[config.mk]
export PLATFORM = asap7
export DESIGN_NAME = interrupt_sequencer_flat
export DESIGN_NICKNAME = d
export VERILOG_FILES = /design/src/rtl/interrupt_sequencer_if.sv /design/src/rtl/interrupt_sequencer.sv /design/src/flat_wrapper.sv
export SDC_FILE = /design/constraint.sdc
export NUM_CORES = 1
export LEC_CHECK = 0
export ABC_AREA = 1
export BUFFER_PORTS_ARGS = -buffer_cell BUFx2_ASAP7_75t_R
export CAP_MARGIN = 5
export CORE_ASPECT_RATIO = 1.75
export CORE_MARGIN = 1.2
export CORE_UTILIZATION = 59
export CORNER = TC
export CTS_BUF_LIST = BUFx4_ASAP7_75t_R BUFx8_ASAP7_75t_R
export CTS_CLUSTER_DIAMETER = 30
export DETAILED_ROUTE_END_ITERATION = 6
export PLACE_DENSITY = 0.93
export SYNTH_ARGS = -nofsm -noshare
export SYNTH_HDL_FRONTEND = slang
export SYNTH_SLANG_ARGS = --single-unit
[constraint.sdc]
# times in ps, capacitances in fF
create_clock -name clk -period 541 [get_ports clk]
set_clock_uncertainty 20 [all_clocks]
set_input_delay 54.1 -clock clk [delete_from_list [all_inputs] [get_ports clk]]
set_output_delay 54.1 -clock clk [all_outputs]
set_load 2 [all_outputs]
[src/rtl/interrupt_sequencer_if.sv]
// Signal bundle between the interrupt controller/CPU side and the interrupt sequencer.
// Handshake: cpu_intr is held high while a request is pending; the CPU accepts it with a one-cycle
// cpu_inta, or the sequencer withdraws cpu_intr if the request vanishes first. cpu_reti retires the service.
interface interrupt_sequencer_if;
  logic [5:0]  intr_Out;
  logic        int_en;
  logic        cpu_inta;
  logic        cpu_reti;
  logic        cpu_intr;
  logic        ISR_ld;
  logic        current_ISR_num_ld;
  logic        ISR_clr;
  logic [2:0]  isr_id;
  logic [15:0] vector;
  logic [1:0]  nest_lvl;
  logic        busy;
  logic [2:0]  state_dbg;

  modport master (
    output intr_Out, int_en, cpu_inta, cpu_reti,
    input  cpu_intr, ISR_ld, current_ISR_num_ld, ISR_clr, isr_id, vector, nest_lvl, busy, state_dbg
  );

  modport slave (
    input  intr_Out, int_en, cpu_inta, cpu_reti,
    output cpu_intr, ISR_ld, current_ISR_num_ld, ISR_clr, isr_id, vector, nest_lvl, busy, state_dbg
  );
endinterface

[src/rtl/interrupt_sequencer.sv]
// Interrupt sequencer: arbitrates requests, runs the CPU request/ack handshake and
// keeps a two-deep service stack so a fast interrupt can preempt a normal one.
module interrupt_sequencer #(
  parameter logic [15:0] VEC_BASE  = 16'h0100,
  parameter int          VEC_SHIFT = 3
) (
  input  logic                   clk,
  input  logic                   reset,
  interrupt_sequencer_if.slave   bus
);

  typedef enum logic [2:0] {
    S_IDLE    = 3'd0,
    S_REQ     = 3'd1,
    S_LOAD    = 3'd2,
    S_SERVICE = 3'd3,
    S_CLEAR   = 3'd4
  } state_t;

  state_t      state, state_nx;
  logic [2:0]  stk0, stk1;
  logic        fast0, fast1;
  logic [1:0]  nest;
  logic [2:0]  pend_id;
  logic        top_fast;
  logic [5:0]  mask;
  logic [5:0]  req;
  logic [2:0]  win_id;
  logic        win_vld;
  logic [2:0]  id_out;

  function automatic logic [15:0] vec_of(input logic [2:0] id);
    logic [15:0] off;
    off = 16'(id) << VEC_SHIFT;
    return VEC_BASE + off;
  endfunction

  // Eligibility depends only on depth and fast flags, never on an out-of-range stack slot.
  always_comb begin
    top_fast = (nest == 2'd2) ? fast1 : fast0;
    mask     = 6'b000000;
    if (nest == 2'd0)
      mask = 6'b111111;
    else if (!top_fast && nest == 2'd1)
      mask = 6'b111000;
    req     = bus.int_en ? (bus.intr_Out & mask) : 6'b000000;
    win_id  = 3'd0;
    for (int i = 0; i < 6; i++) begin
      if (req[i]) win_id = 3'(i);
    end
    win_vld = |req;
  end

  always_ff @(posedge clk or posedge reset) begin
    if (reset) state <= S_IDLE;
    else       state <= state_nx;
  end

  always_comb begin
    state_nx               = state;
    bus.cpu_intr           = 1'b0;
    bus.ISR_ld             = 1'b0;
    bus.current_ISR_num_ld = 1'b0;
    bus.ISR_clr            = 1'b0;
    case (state)
      S_IDLE: begin
        if (win_vld) state_nx = S_REQ;
      end
      S_REQ: begin
        bus.cpu_intr = 1'b1;
        if (!win_vld)
          state_nx = (nest == 2'd0) ? S_IDLE : S_SERVICE;
        else if (bus.cpu_inta)
          state_nx = S_LOAD;
      end
      S_LOAD: begin
        bus.ISR_ld             = 1'b1;
        bus.current_ISR_num_ld = 1'b1;
        state_nx               = S_SERVICE;
      end
      S_SERVICE: begin
        if (bus.cpu_reti)  state_nx = S_CLEAR;
        else if (win_vld)  state_nx = S_REQ;
      end
      S_CLEAR: begin
        bus.ISR_clr = 1'b1;
        state_nx    = (nest == 2'd2) ? S_SERVICE : S_IDLE;
      end
      default: state_nx = S_IDLE;
    endcase
  end

  always_ff @(posedge clk or posedge reset) begin
    if (reset) begin
      stk0    <= 3'd0;
      stk1    <= 3'd0;
      fast0   <= 1'b0;
      fast1   <= 1'b0;
      nest    <= 2'd0;
      pend_id <= 3'd0;
    end else begin
      if (state == S_REQ && win_vld && bus.cpu_inta)
        pend_id <= win_id;
      if (state == S_LOAD) begin
        if (nest == 2'd0) begin
          stk0  <= pend_id;
          fast0 <= (pend_id >= 3'd3);
        end else begin
          stk1  <= pend_id;
          fast1 <= (pend_id >= 3'd3);
        end
        nest <= nest + 2'd1;
      end
      if (state == S_CLEAR)
        nest <= nest - 2'd1;
    end
  end

  // During LOAD the incoming ID is shown; otherwise the top of stack (retiring ID in CLEAR).
  always_comb begin
    if (state == S_LOAD)      id_out = pend_id;
    else if (nest == 2'd2)    id_out = stk1;
    else if (nest == 2'd1)    id_out = stk0;
    else                      id_out = 3'd0;
  end

  assign bus.isr_id    = id_out;
  assign bus.vector    = (state == S_LOAD || nest != 2'd0) ? vec_of(id_out) : 16'h0000;
  assign bus.nest_lvl  = nest;
  assign bus.busy      = (state != S_IDLE);
  assign bus.state_dbg = state;

  a_no_push_full: assert property (@(posedge clk) disable iff (reset)
    (state == S_LOAD) |-> (nest != 2'd2));
  a_strobe_excl: assert property (@(posedge clk) disable iff (reset)
    !(bus.ISR_ld && bus.ISR_clr));

endmodule

[src/flat_wrapper.sv]
// flat-port wrapper written by rule: the top's interface ports become plain ports
module interrupt_sequencer_flat 
#(
  parameter logic [15:0] VEC_BASE  = 16'h0100,
  parameter int          VEC_SHIFT = 3
)
  (clk, reset, bus_intr_Out, bus_int_en, bus_cpu_inta, bus_cpu_reti, bus_cpu_intr, bus_ISR_ld, bus_current_ISR_num_ld, bus_ISR_clr, bus_isr_id, bus_vector, bus_nest_lvl, bus_busy, bus_state_dbg);
  interrupt_sequencer_if bus_i ();
  input  logic clk;
  input  logic reset;
  input wire logic [$bits(bus_i.intr_Out)-1:0] bus_intr_Out;
  input wire logic [$bits(bus_i.int_en)-1:0] bus_int_en;
  input wire logic [$bits(bus_i.cpu_inta)-1:0] bus_cpu_inta;
  input wire logic [$bits(bus_i.cpu_reti)-1:0] bus_cpu_reti;
  output wire logic [$bits(bus_i.cpu_intr)-1:0] bus_cpu_intr;
  output wire logic [$bits(bus_i.ISR_ld)-1:0] bus_ISR_ld;
  output wire logic [$bits(bus_i.current_ISR_num_ld)-1:0] bus_current_ISR_num_ld;
  output wire logic [$bits(bus_i.ISR_clr)-1:0] bus_ISR_clr;
  output wire logic [$bits(bus_i.isr_id)-1:0] bus_isr_id;
  output wire logic [$bits(bus_i.vector)-1:0] bus_vector;
  output wire logic [$bits(bus_i.nest_lvl)-1:0] bus_nest_lvl;
  output wire logic [$bits(bus_i.busy)-1:0] bus_busy;
  output wire logic [$bits(bus_i.state_dbg)-1:0] bus_state_dbg;
  assign bus_i.intr_Out = bus_intr_Out;
  assign bus_i.int_en = bus_int_en;
  assign bus_i.cpu_inta = bus_cpu_inta;
  assign bus_i.cpu_reti = bus_cpu_reti;
  assign bus_cpu_intr = bus_i.cpu_intr;
  assign bus_ISR_ld = bus_i.ISR_ld;
  assign bus_current_ISR_num_ld = bus_i.current_ISR_num_ld;
  assign bus_ISR_clr = bus_i.ISR_clr;
  assign bus_isr_id = bus_i.isr_id;
  assign bus_vector = bus_i.vector;
  assign bus_nest_lvl = bus_i.nest_lvl;
  assign bus_busy = bus_i.busy;
  assign bus_state_dbg = bus_i.state_dbg;
  interrupt_sequencer #(.VEC_BASE(VEC_BASE), .VEC_SHIFT(VEC_SHIFT)) u_core (.clk(clk), .reset(reset), .bus(bus_i));
endmodule
==> results of run 1 <==
[metal layers]
metal,up-vias,routed length (um),track usage
M7,-,0,0
M3,90,210,0.1777
M1,499,-,-
M6,0,0,0
M5,0,19,0.03348
M2,680,94,0.1106
M4,24,26,0.01860
[worst register-to-register path, delay by kind of cell, from the launching register on]
family          cells  stage delay, ps
flops               1             102
simple gates        5             139
compound gates      1              34
[power breakdown]
part / internal, uW / switching, uW / total (uW) / leakage (uW)
logic: 62.4 / 95.3 / 158 / 0.0107
clock network: 13.3 / 10.4 / 23.6 / 0.000477
registers: 50.7 / 17.9 / 68.6 / 0.00243
[cells in the final DEF, fill, tap and decap left out, types with 6 or more instances in the layout]
cell,netlist,final
OAI21x1,8,8
NOR2x1,17,17
TIELOx1,1,12
DFFASRHQNx1,15,15
BUFx2,18,27
NAND2x1,19,19
TIEHIx1,1,15
INVx1,18,18
AO21x1,6,6
NAND2x2,6,6
NAND3x1,6,6
[per-stage QoR]
stage | total power [uW] | utilization | setup slack [ps] | cell area, um^2 | hold WS [ps]
floorplan | 206.4 | - | 226.5 | 19.42 | 34.11
global placement | 223.6 | 0.7258 | 205.6 | 21.18 | 36.41
detailed placement | 227.2 | 0.7258 | 200.6 | 21.18 | 38.38
CTS | 250.8 | 0.7398 | 144.0 | 21.59 | 2.205
global route | 261.1 | 0.7398 | 129.8 | 21.59 | 2.689
finish | 249.9 | 0.7398 | 140.6 | 21.59 | 2.380
[layout make-up]
class                   count  area share
flip-flops and latches     15      0.2633
well taps                  52     0.07022
tie cells                  27     0.05469
inverters                  22     0.04727
repair buffers             27     0.09115
clock buffers               4     0.01891
multi-input cells          90      0.4544
[worst paths after layout]
check	slack, ps	start	cells after the start	to
max	141	u_core.bus.state_dbg[1]	6	bus_vector[4]
min	2	bus_cpu_reti	2	u_core.bus.state_dbg[2]
max reg2reg	230	u_core.bus.nest_lvl[0]	6	u_core.bus.state_dbg[0]
min reg2reg	37	u_core.stk0[2]	1	u_core.stk0[2]
max in group asynchronous	465	reset	2	u_core.stk1[1]
min in group asynchronous	9	reset	2	u_core.bus.state_dbg[1]
[kinds of logic (layout without fill, tap and decap cells)]
group | Yosys count | count (layout) | synth area share
simple gates | 62 | 62 | 0.3612
buf+inv | 43 | 53 | 0.1496
compound gates | 27 | 27 | 0.1655
flops | 15 | 15 | 0.3103
other cells | 2 | 27 | 0.004773
xor+xnor | 1 | 1 | 0.008751
[sequential cells by signal, indices dropped and copies added (netlist names)]
signal,flops
u_core.bus.nest_lvl,2
u_core.bus.state_dbg,3
u_core.fast0,1
u_core.pend_id,3
u_core.stk0,3
u_core.stk1,3
==> results.txt, run 1 <==
Max Cap Viol -> 0
Setup Buffers After CTS -> 0
CTS H-tree depth -> 1
CP Cell Sequence -> INVx2 -> AND3x1 -> INVx1 -> OA21x2 -> AOI22x1 -> BUFx2
Async SR Flop Fraction -> 1.000
Routed WL per cell -> 1.477 um
GRT Total Usage -> 0.07192
Fin cells -> 237
FMAX -> 2497 MHz
CTS tree -> built
Fraction of final layout cells sized beyond drive strength 1 -> 0.2757
Vias in the first global route -> 1383
CP Capture Type -> output port
DPL Wire Length -> 304.9 um
Final setup fails -> 0
RSZ-0062 raised after global routing -> no
Routability cong. -> 0.4717
DIE HEIGHT -> 9.773 um
Top cells by count, synth -> NAND2x1 (19), BUFx2 (18), INVx1 (18)
HP Class -> primary input to flip-flop
Crit path buffers/inverters -> 3
Slew margin rel. -> 0.6032
Avg Inst Size Synth -> 0.1222 um^2
Cell accounting for the most synthesized area -> DFFASRHQNx1
Total global routing overflow -> 0
# nets final -> 197
PortBufs -> 27
Number of gates resized after cts -> 0
Latest clock arrival within the worst-skew pair -> 50 ps
First-pass GRT wire length -> 600 um
Setup Crit Path Kind -> flip-flop to output port
WL final -> 350 um
Netlist Area Pre-Place -> 18.33 um^2
Status -> finished clean
Seq/Total Area, Yosys -> 0.3103
Max Slew Vio Count -> 0
Worst Setup Start Kind -> flip-flop
Drt drc -> 0
Placed insts -> 233
Remaining antenna violation count -> 0
Filler instances -> 172
Full die area -> 64.63 um^2
Yosys warnings -> 1
Worst IR drop on VDD -> 3.283 mV
Total clock sinks -> 15
Share of the synthesized area in the top cell type -> 0.3103
Initial core utilization -> 0.6279
Hold buffers post-CTS -> 0
Clock slew seen by the registers of the worst setup and hold paths -> 19 ps
# IOs -> 40
Tcrit/Tclk final -> 0.7401
Required time of the critical path -> 467 ps
Synth top area cells -> DFFASRHQNx1 (31%), NAND2x1 (9.1%), NOR2x1 (8.1%)
Top Family by Delay on Critical Path -> buffers and inverters
Worst Tran Pin Value -> 127.0 ps
Total core area -> 29.19 um^2
CTS buffer count -> 3
Yosys cell types -> 29
Critical path data arrival time -> 326 ps
Chip Width -> 6.613 um
Reg area -> 5.686 um^2
Hold Violations, Final -> 0
Post-layout min period -> 400.4 ps
Post-DR vias/cell -> 5.456
Root buf cell -> BUFx4
Row Count -> 26
Vias -> 1293
Clock tree buffer depth -> 2
Register bit total from synthesis -> 15
CP Max Fanout -> 12
Router iterations before antenna repair -> 2
Setup TNS Final -> 0 ps
Most frequent cell after synthesis -> NAND2x1
Main synth FF type -> DFFASRHQNx1
Power per cell area -> 11580 nW/um^2
Mapped Cells -> 150
Slowest-stage cell, CP -> AND3x1
Area of the multi-input gates -> 9.812 um^2
Pin count of the biggest net entering global routing -> 16
Peak per-stage delay on the critical path -> 70 ps
Drt first-iter violations -> 15
Ant diodes -> 0
Syn-to-layout area delta -> 17.82%
Leak -> 0.01364 uW
(Power assumes the default switching activity.)
==> run 2: changes to the inputs <==
Settings changed: CORE_UTILIZATION 59 to 55, PLACE_DENSITY 0.93 to 0.88.
Clock period 541 ps to 390 ps, I/O delays scaled along.
==> results.txt, run 2 (synthesis gave the netlist of run 1 again) <==
Drt drc -> 0 (unchanged)
CP Max Fanout -> 8 (-4)
GR Util M3 -> 0.1634 (-0.01427)
Peak per-stage delay on the critical path -> 101 ps (+31 ps)
Minimum hold slack -> 2.309 ps (-0.07036 ps)
Router iterations before antenna repair -> 2 (unchanged)
DIE HEIGHT -> 10.04 um (+2.7%)
Worst IR drop on VDD -> 4.850 mV (+48%)
Hold depth -> 3 (+1)
Worst Tran Pin Value -> 127.5 ps (+0.4850 ps)
HP Class -> primary input to flip-flop
Final Worst Setup Slack -> 34.34 ps (-106.2 ps)
Filler instances -> 192 (+12%)
DPL Wire Length -> 314.3 um (+3.1%)
Initial core utilization -> 0.5819 (-0.04593)
Setup TNS Final -> 0 ps (unchanged)
Worst Setup Start Kind -> flip-flop
# IOs -> 40 (unchanged)
Total core area -> 31.49 um^2 (+7.9%)
Fraction of final layout cells sized beyond drive strength 1 -> 0.2888 (+0.01309)
Routed WL per cell -> 1.456 um (-1.4%)
Post-DR vias/cell -> 5.207 (-4.5%)
First-pass GRT wire length -> 577 um (-3.8%)
CTS H-tree depth -> 1 (unchanged)
Max Slew Vio Count -> 0 (unchanged)
R2R Setup Slk -> 78 ps (-152 ps)
Remaining antenna violation count -> 0 (unchanged)
Tcrit/Tclk final -> 0.9119
Slowest-stage cell, CP -> DFFASRHQNx1
Post-layout min period -> 355.7 ps
Critical Path Sink -> bus_isr_id[1]
Core Util, Final -> 0.6926 (-0.04717)
CTS buffer count -> 3 (unchanged)
Total clock sinks -> 15 (unchanged)
Root buf cell -> BUFx4
Row Count -> 27 (+3.8%)
Vias -> 1255 (-2.9%)
Full die area -> 67.87 um^2 (+5.0%)
Vias in the first global route -> 1325 (-4.2%)
GRT Total Usage -> 0.06745 (-0.004472)
Leak -> 0.01381 uW (+1.2%)
WL final -> 351 um (+0.29%)
Status -> finished clean
Setup Crit Path Kind -> flip-flop to output port
Ant diodes -> 0 (unchanged)
Clock tree buffer depth -> 2 (unchanged)
CTS tree -> built
M2 usage -> 0.1075 (-0.003084)
Critical R2R Capture -> u_core.bus.state_dbg[0]
Syn-to-layout area delta -> 19.01%
Chip Width -> 6.763 um (+2.3%)
Hold Violations, Final -> 0 (unchanged)
PortBufs -> 27 (unchanged)
Routability cong. -> 0.4866 (+3.2%)
# nets final -> 199 (+1.0%)
Critical path data arrival time -> 297 ps (-30 ps)
Clock slew seen by the registers of the worst setup and hold paths -> 19 ps (about the same)
Power per cell area -> 15850 nW/um^2 (+37%)
Reg2reg path depth -> 6 (unchanged)
Max Cap Viol -> 0 (unchanged)
Required time of the critical path -> 331 ps (-136 ps)
Post-place setup slack -> 64.69 ps (-135.9 ps)
Most used routing layer -> M3
Final Total Pwr -> 345.7 uW (+38%)
Setup Buffers After CTS -> 0 (unchanged)
RSZ-0062 raised after global routing -> no
Total global routing overflow -> 0 (unchanged)
Slew margin rel. -> 0.6017 (-0.001516)
Drt first-iter violations -> 41 (+26)
FMAX -> 2812 MHz
CP Capture Type -> output port
Final setup fails -> 0 (unchanged)
Reg2reg start -> u_core.bus.nest_lvl[0]
Crit path launch -> u_core.bus.nest_lvl[0]
Latest clock arrival within the worst-skew pair -> 50 ps (about the same)
Pin count of the biggest net entering global routing -> 16 (unchanged)
Commonest non-fill, non-tap cell in the layout -> BUFx2
M4 Use GR -> 0.01684 (-0.001765)
CP Cell Sequence -> INVx2 -> NOR2x1 -> INVx1 -> OA21x2 -> AOI22x1 -> BUFx2
Most frequent cells in the layout -> BUFx2 (29), NAND2x1 (19), INVx1 (18)
==> run 2: cell types whose count changed in the layout (fill, tap and decap cells not counted), sizes merged <==
cell / change
BUF: +2
==> run 2: metrics by stage <==
step                      std cells  instance area [um^2]
after floorplan                 175                 19.42
after global placement          235                 21.24
after detailed placement        235                 21.24
after CTS                       241                 21.80
after global routing            241                 21.81
final                           241                 21.81
==> run 2: cell type report <==
type / instances / area, um^2 / share of cell area
clock buffers: 4 / 0.4082 / 0.01872
inverters: 22 / 1.021 / 0.04679
multi-input cells: 90 / 9.827 / 0.4505
flip-flops and latches: 15 / 5.686 / 0.2607
well taps: 54 / 1.575 / 0.07219
tie cells: 27 / 1.181 / 0.05414
repair buffers: 29 / 2.114 / 0.09693
==> run 2: worst min-delay path by stage <==
stage                         from                      end  slack, ps
floorplan             bus_cpu_reti  u_core.bus.state_dbg[2]         23
global placement    u_core.stk0[2]           u_core.stk0[2]         36
detailed placement  u_core.stk0[2]           u_core.stk0[2]         37
CTS                   bus_cpu_inta  u_core.bus.state_dbg[1]          2
global route          bus_cpu_inta  u_core.bus.state_dbg[1]          3
finish                bus_cpu_inta  u_core.bus.state_dbg[1]          2
==> run 2: critical path, delay by kind of cell, from the launching register on <==
| family | cells | cell delay, ps |
|---|---|---|
| compound gates | 2 | 38 |
| buf+inv | 3 | 81 |
| simple gates | 1 | 24 |
| flops | 1 | 101 |
==> run 2: routing by layer <==
metal / vias up / wire (um)
M7: - / 0
M2: 659 / 92
M1: 503 / -
M3: 70 / 208
M6: 0 / 0
M4: 23 / 26
M5: 0 / 24
==> run 2: repair_timing <==
| item | in CTS | in global routing |
|---|---|---|
| resized for setup | 0 | 1 |
| hold buffers | 2 | 0 |
| endpoints found under the setup margin | 0 | 2 |
| endpoints found under the hold margin | 16 | 0 |
==> run 2: report_power, final <==
| group | internal (uW) | switching, uW |
|---|---|---|
| clock | 18.4 | 14.2 |
| combinational | 87.2 | 131 |
| sequential | 70.3 | 24.7 |
==> run 3: changes to the inputs <==
==> constraint.sdc (replaced) <==
# times in ps, capacitances in fF
create_clock -name clk -period 390 [get_ports clk]
set_clock_uncertainty 20 [all_clocks]
set_input_delay 19.5 -clock clk [delete_from_list [all_inputs] [get_ports clk]]
set_output_delay 19.5 -clock clk [all_outputs]
set_load 2 [all_outputs]
==> results.txt, run 3 (synthesis gave the netlist of run 1 again) <==
Leak -> 0.01418 uW (+2.7%)
Total core area -> 31.49 um^2 (unchanged)
Critical path data arrival time -> 294 ps (-3 ps)
PortBufs -> 27 (unchanged)
Setup TNS Final -> 0 ps (unchanged)
CTS buffer count -> 3 (unchanged)
Hold depth -> 4 (+1)
Status -> finished clean
Syn-to-layout area delta -> 21.16%
Slew margin rel. -> 0.6099 (+0.008245)
CTS tree -> built
Drt first-iter violations -> 45 (+9.8%)
Fraction of final layout cells sized beyond drive strength 1 -> 0.3057 (+0.01693)
Worst Setup Start Kind -> flip-flop
Final setup fails -> 0 (unchanged)
CP Capture Type -> output port
Vias -> 1297 (+3.3%)
Commonest non-fill, non-tap cell in the layout -> BUFx2
RSZ-0062 raised after global routing -> no
Hold Violations, Final -> 0 (unchanged)
CTS H-tree depth -> 1 (unchanged)
Max Cap Viol -> 0 (unchanged)
Most frequent cells in the layout -> BUFx2 (34), NAND2x1 (19), INVx1 (18)
Post-DR vias/cell -> 5.251 (+0.84%)
Reg2reg start -> u_core.bus.nest_lvl[0]
Setup Buffers After CTS -> 0 (unchanged)
Reg2reg path depth -> 6 (unchanged)
Latest clock arrival within the worst-skew pair -> 50 ps (about the same)
HP Class -> primary input to flip-flop
Row Count -> 27 (unchanged)
Remaining antenna violation count -> 0 (unchanged)
Total global routing overflow -> 0 (unchanged)
WL final -> 358 um (+2.0%)
Root buf cell -> BUFx4
Placed insts -> 236 (+0.43%)
FMAX -> 2999 MHz (+6.7%)
Number of gates resized after cts -> 0 (unchanged)
Vias in the first global route -> 1347 (+1.7%)
Ant diodes -> 0 (unchanged)
Initial core utilization -> 0.5819 (unchanged)
Post-layout min period -> 333.4 ps (-22.22 ps)
Fin cells -> 247 (+2.5%)
Routed WL per cell -> 1.449 um (-0.48%)
Router iterations before antenna repair -> 4 (+2)
Clock tree buffer depth -> 2 (unchanged)
First-pass GRT wire length -> 591 um (+2.4%)
Critical R2R Capture -> u_core.bus.state_dbg[0]
Pin count of the biggest net entering global routing -> 16 (unchanged)
Required time of the critical path -> 351 ps (+19 ps)
R2R Setup Slk -> 78 ps (about the same)
Tcrit/Tclk final -> 0.8550 (-0.05697)
Crit path launch -> u_core.bus.nest_lvl[0]
Critical Path Sink -> bus_isr_id[1]
# IOs -> 40 (unchanged)
Chip Width -> 6.763 um (unchanged)
Worst Tran Pin Value -> 124.8 ps (-2.638 ps)
Total clock sinks -> 15 (unchanged)
Max Slew Vio Count -> 0 (unchanged)
DIE HEIGHT -> 10.04 um (unchanged)
Clock slew seen by the registers of the worst setup and hold paths -> 19 ps (about the same)
CP Max Fanout -> 8 (unchanged)
Routability cong. -> 0.4914 (+0.99%)
# nets final -> 205 (+3.0%)
Worst IR drop on VDD -> 4.754 mV (-2.0%)
Power per cell area -> 15660 nW/um^2 (-1.2%)
Setup Crit Path Kind -> flip-flop to output port
DPL Wire Length -> 313.1 um (-0.38%)
Drt drc -> 0 (unchanged)
GRT Total Usage -> 0.07051 (+0.003059)
Full die area -> 67.87 um^2 (unchanged)
[run 3: changes by cell type in the layout (fill, tap and decap cells not counted)]
cell,previous run,this run
AND3x1,1,2
AND3x2,1,0
BUFx2,29,34
BUFx3,0,1
BUFx4,4,3
INVx2,4,5
[run 3: metal layers]
metal	track usage	routed length, um	vias up
M6	0	0	0
M3	0.1727	213	78
M7	0	0	-
M1	-	-	515
M2	0.1029	89	680
M5	0.04280	28	0
M4	0.01684	27	24
[run 3: critical path: stages, from the launching register on]
cell,delay [ps]
DFFASRHQNx1,99
INVx2,29
NOR2x1,24
INVx1,23
OA21x2,27
AOI22x1,11
BUFx2,26
[run 3: timing repair]
action	in CTS	in global routing
hold endpoints to repair	21	0
hold buffers	7	0
endpoints found under the setup margin	0	0
[run 3: worst min path at each step]
stage / from / endpoint / slack [ps]
after floorplan: bus_cpu_reti / u_core.bus.state_dbg[2] / 3
after global placement: bus_cpu_reti / u_core.bus.state_dbg[2] / 22
after CTS: bus_cpu_inta / u_core.pend_id[2] / 0.7
after global routing: bus_cpu_inta / u_core.pend_id[2] / 2
final: bus_cpu_inta / u_core.pend_id[2] / 0.3
after detailed placement: bus_cpu_reti / u_core.bus.state_dbg[2] / 23
[run 3: layout make-up]
class                      instances  area, um^2
multi-input combinational         90       9.812
fill                             188       9.287
sequential                        15       5.686
timing repair buffer              35       2.566
tap                               54       1.575
tie                               27       1.181
inverter                          22       1.021
clock buffer                       3      0.3062
clock inverter                     1     0.05832
[run 3: per-stage QoR]
step	utilization	instance area (um^2)	power, uW	setup WS (ps)	hold WS, ps
2_1_floorplan	-	19.42	286.3	110.1	3.348
3_3_place_gp	0.6773	21.33	312.6	76.92	22.30
3_5_place_dp	0.6773	21.33	317.9	72.97	23.10
4_1_cts	0.7051	22.21	348.2	56.37	0.7359
5_1_grt	0.7051	22.21	362.1	43.79	1.606
6_report	0.7051	22.21	347.8	56.56	0.3297
[run 3: power breakdown]
part	switching, uW	internal, uW
registers	24.9	70.3
clock network	15.2	14.6
logic	134	89.3
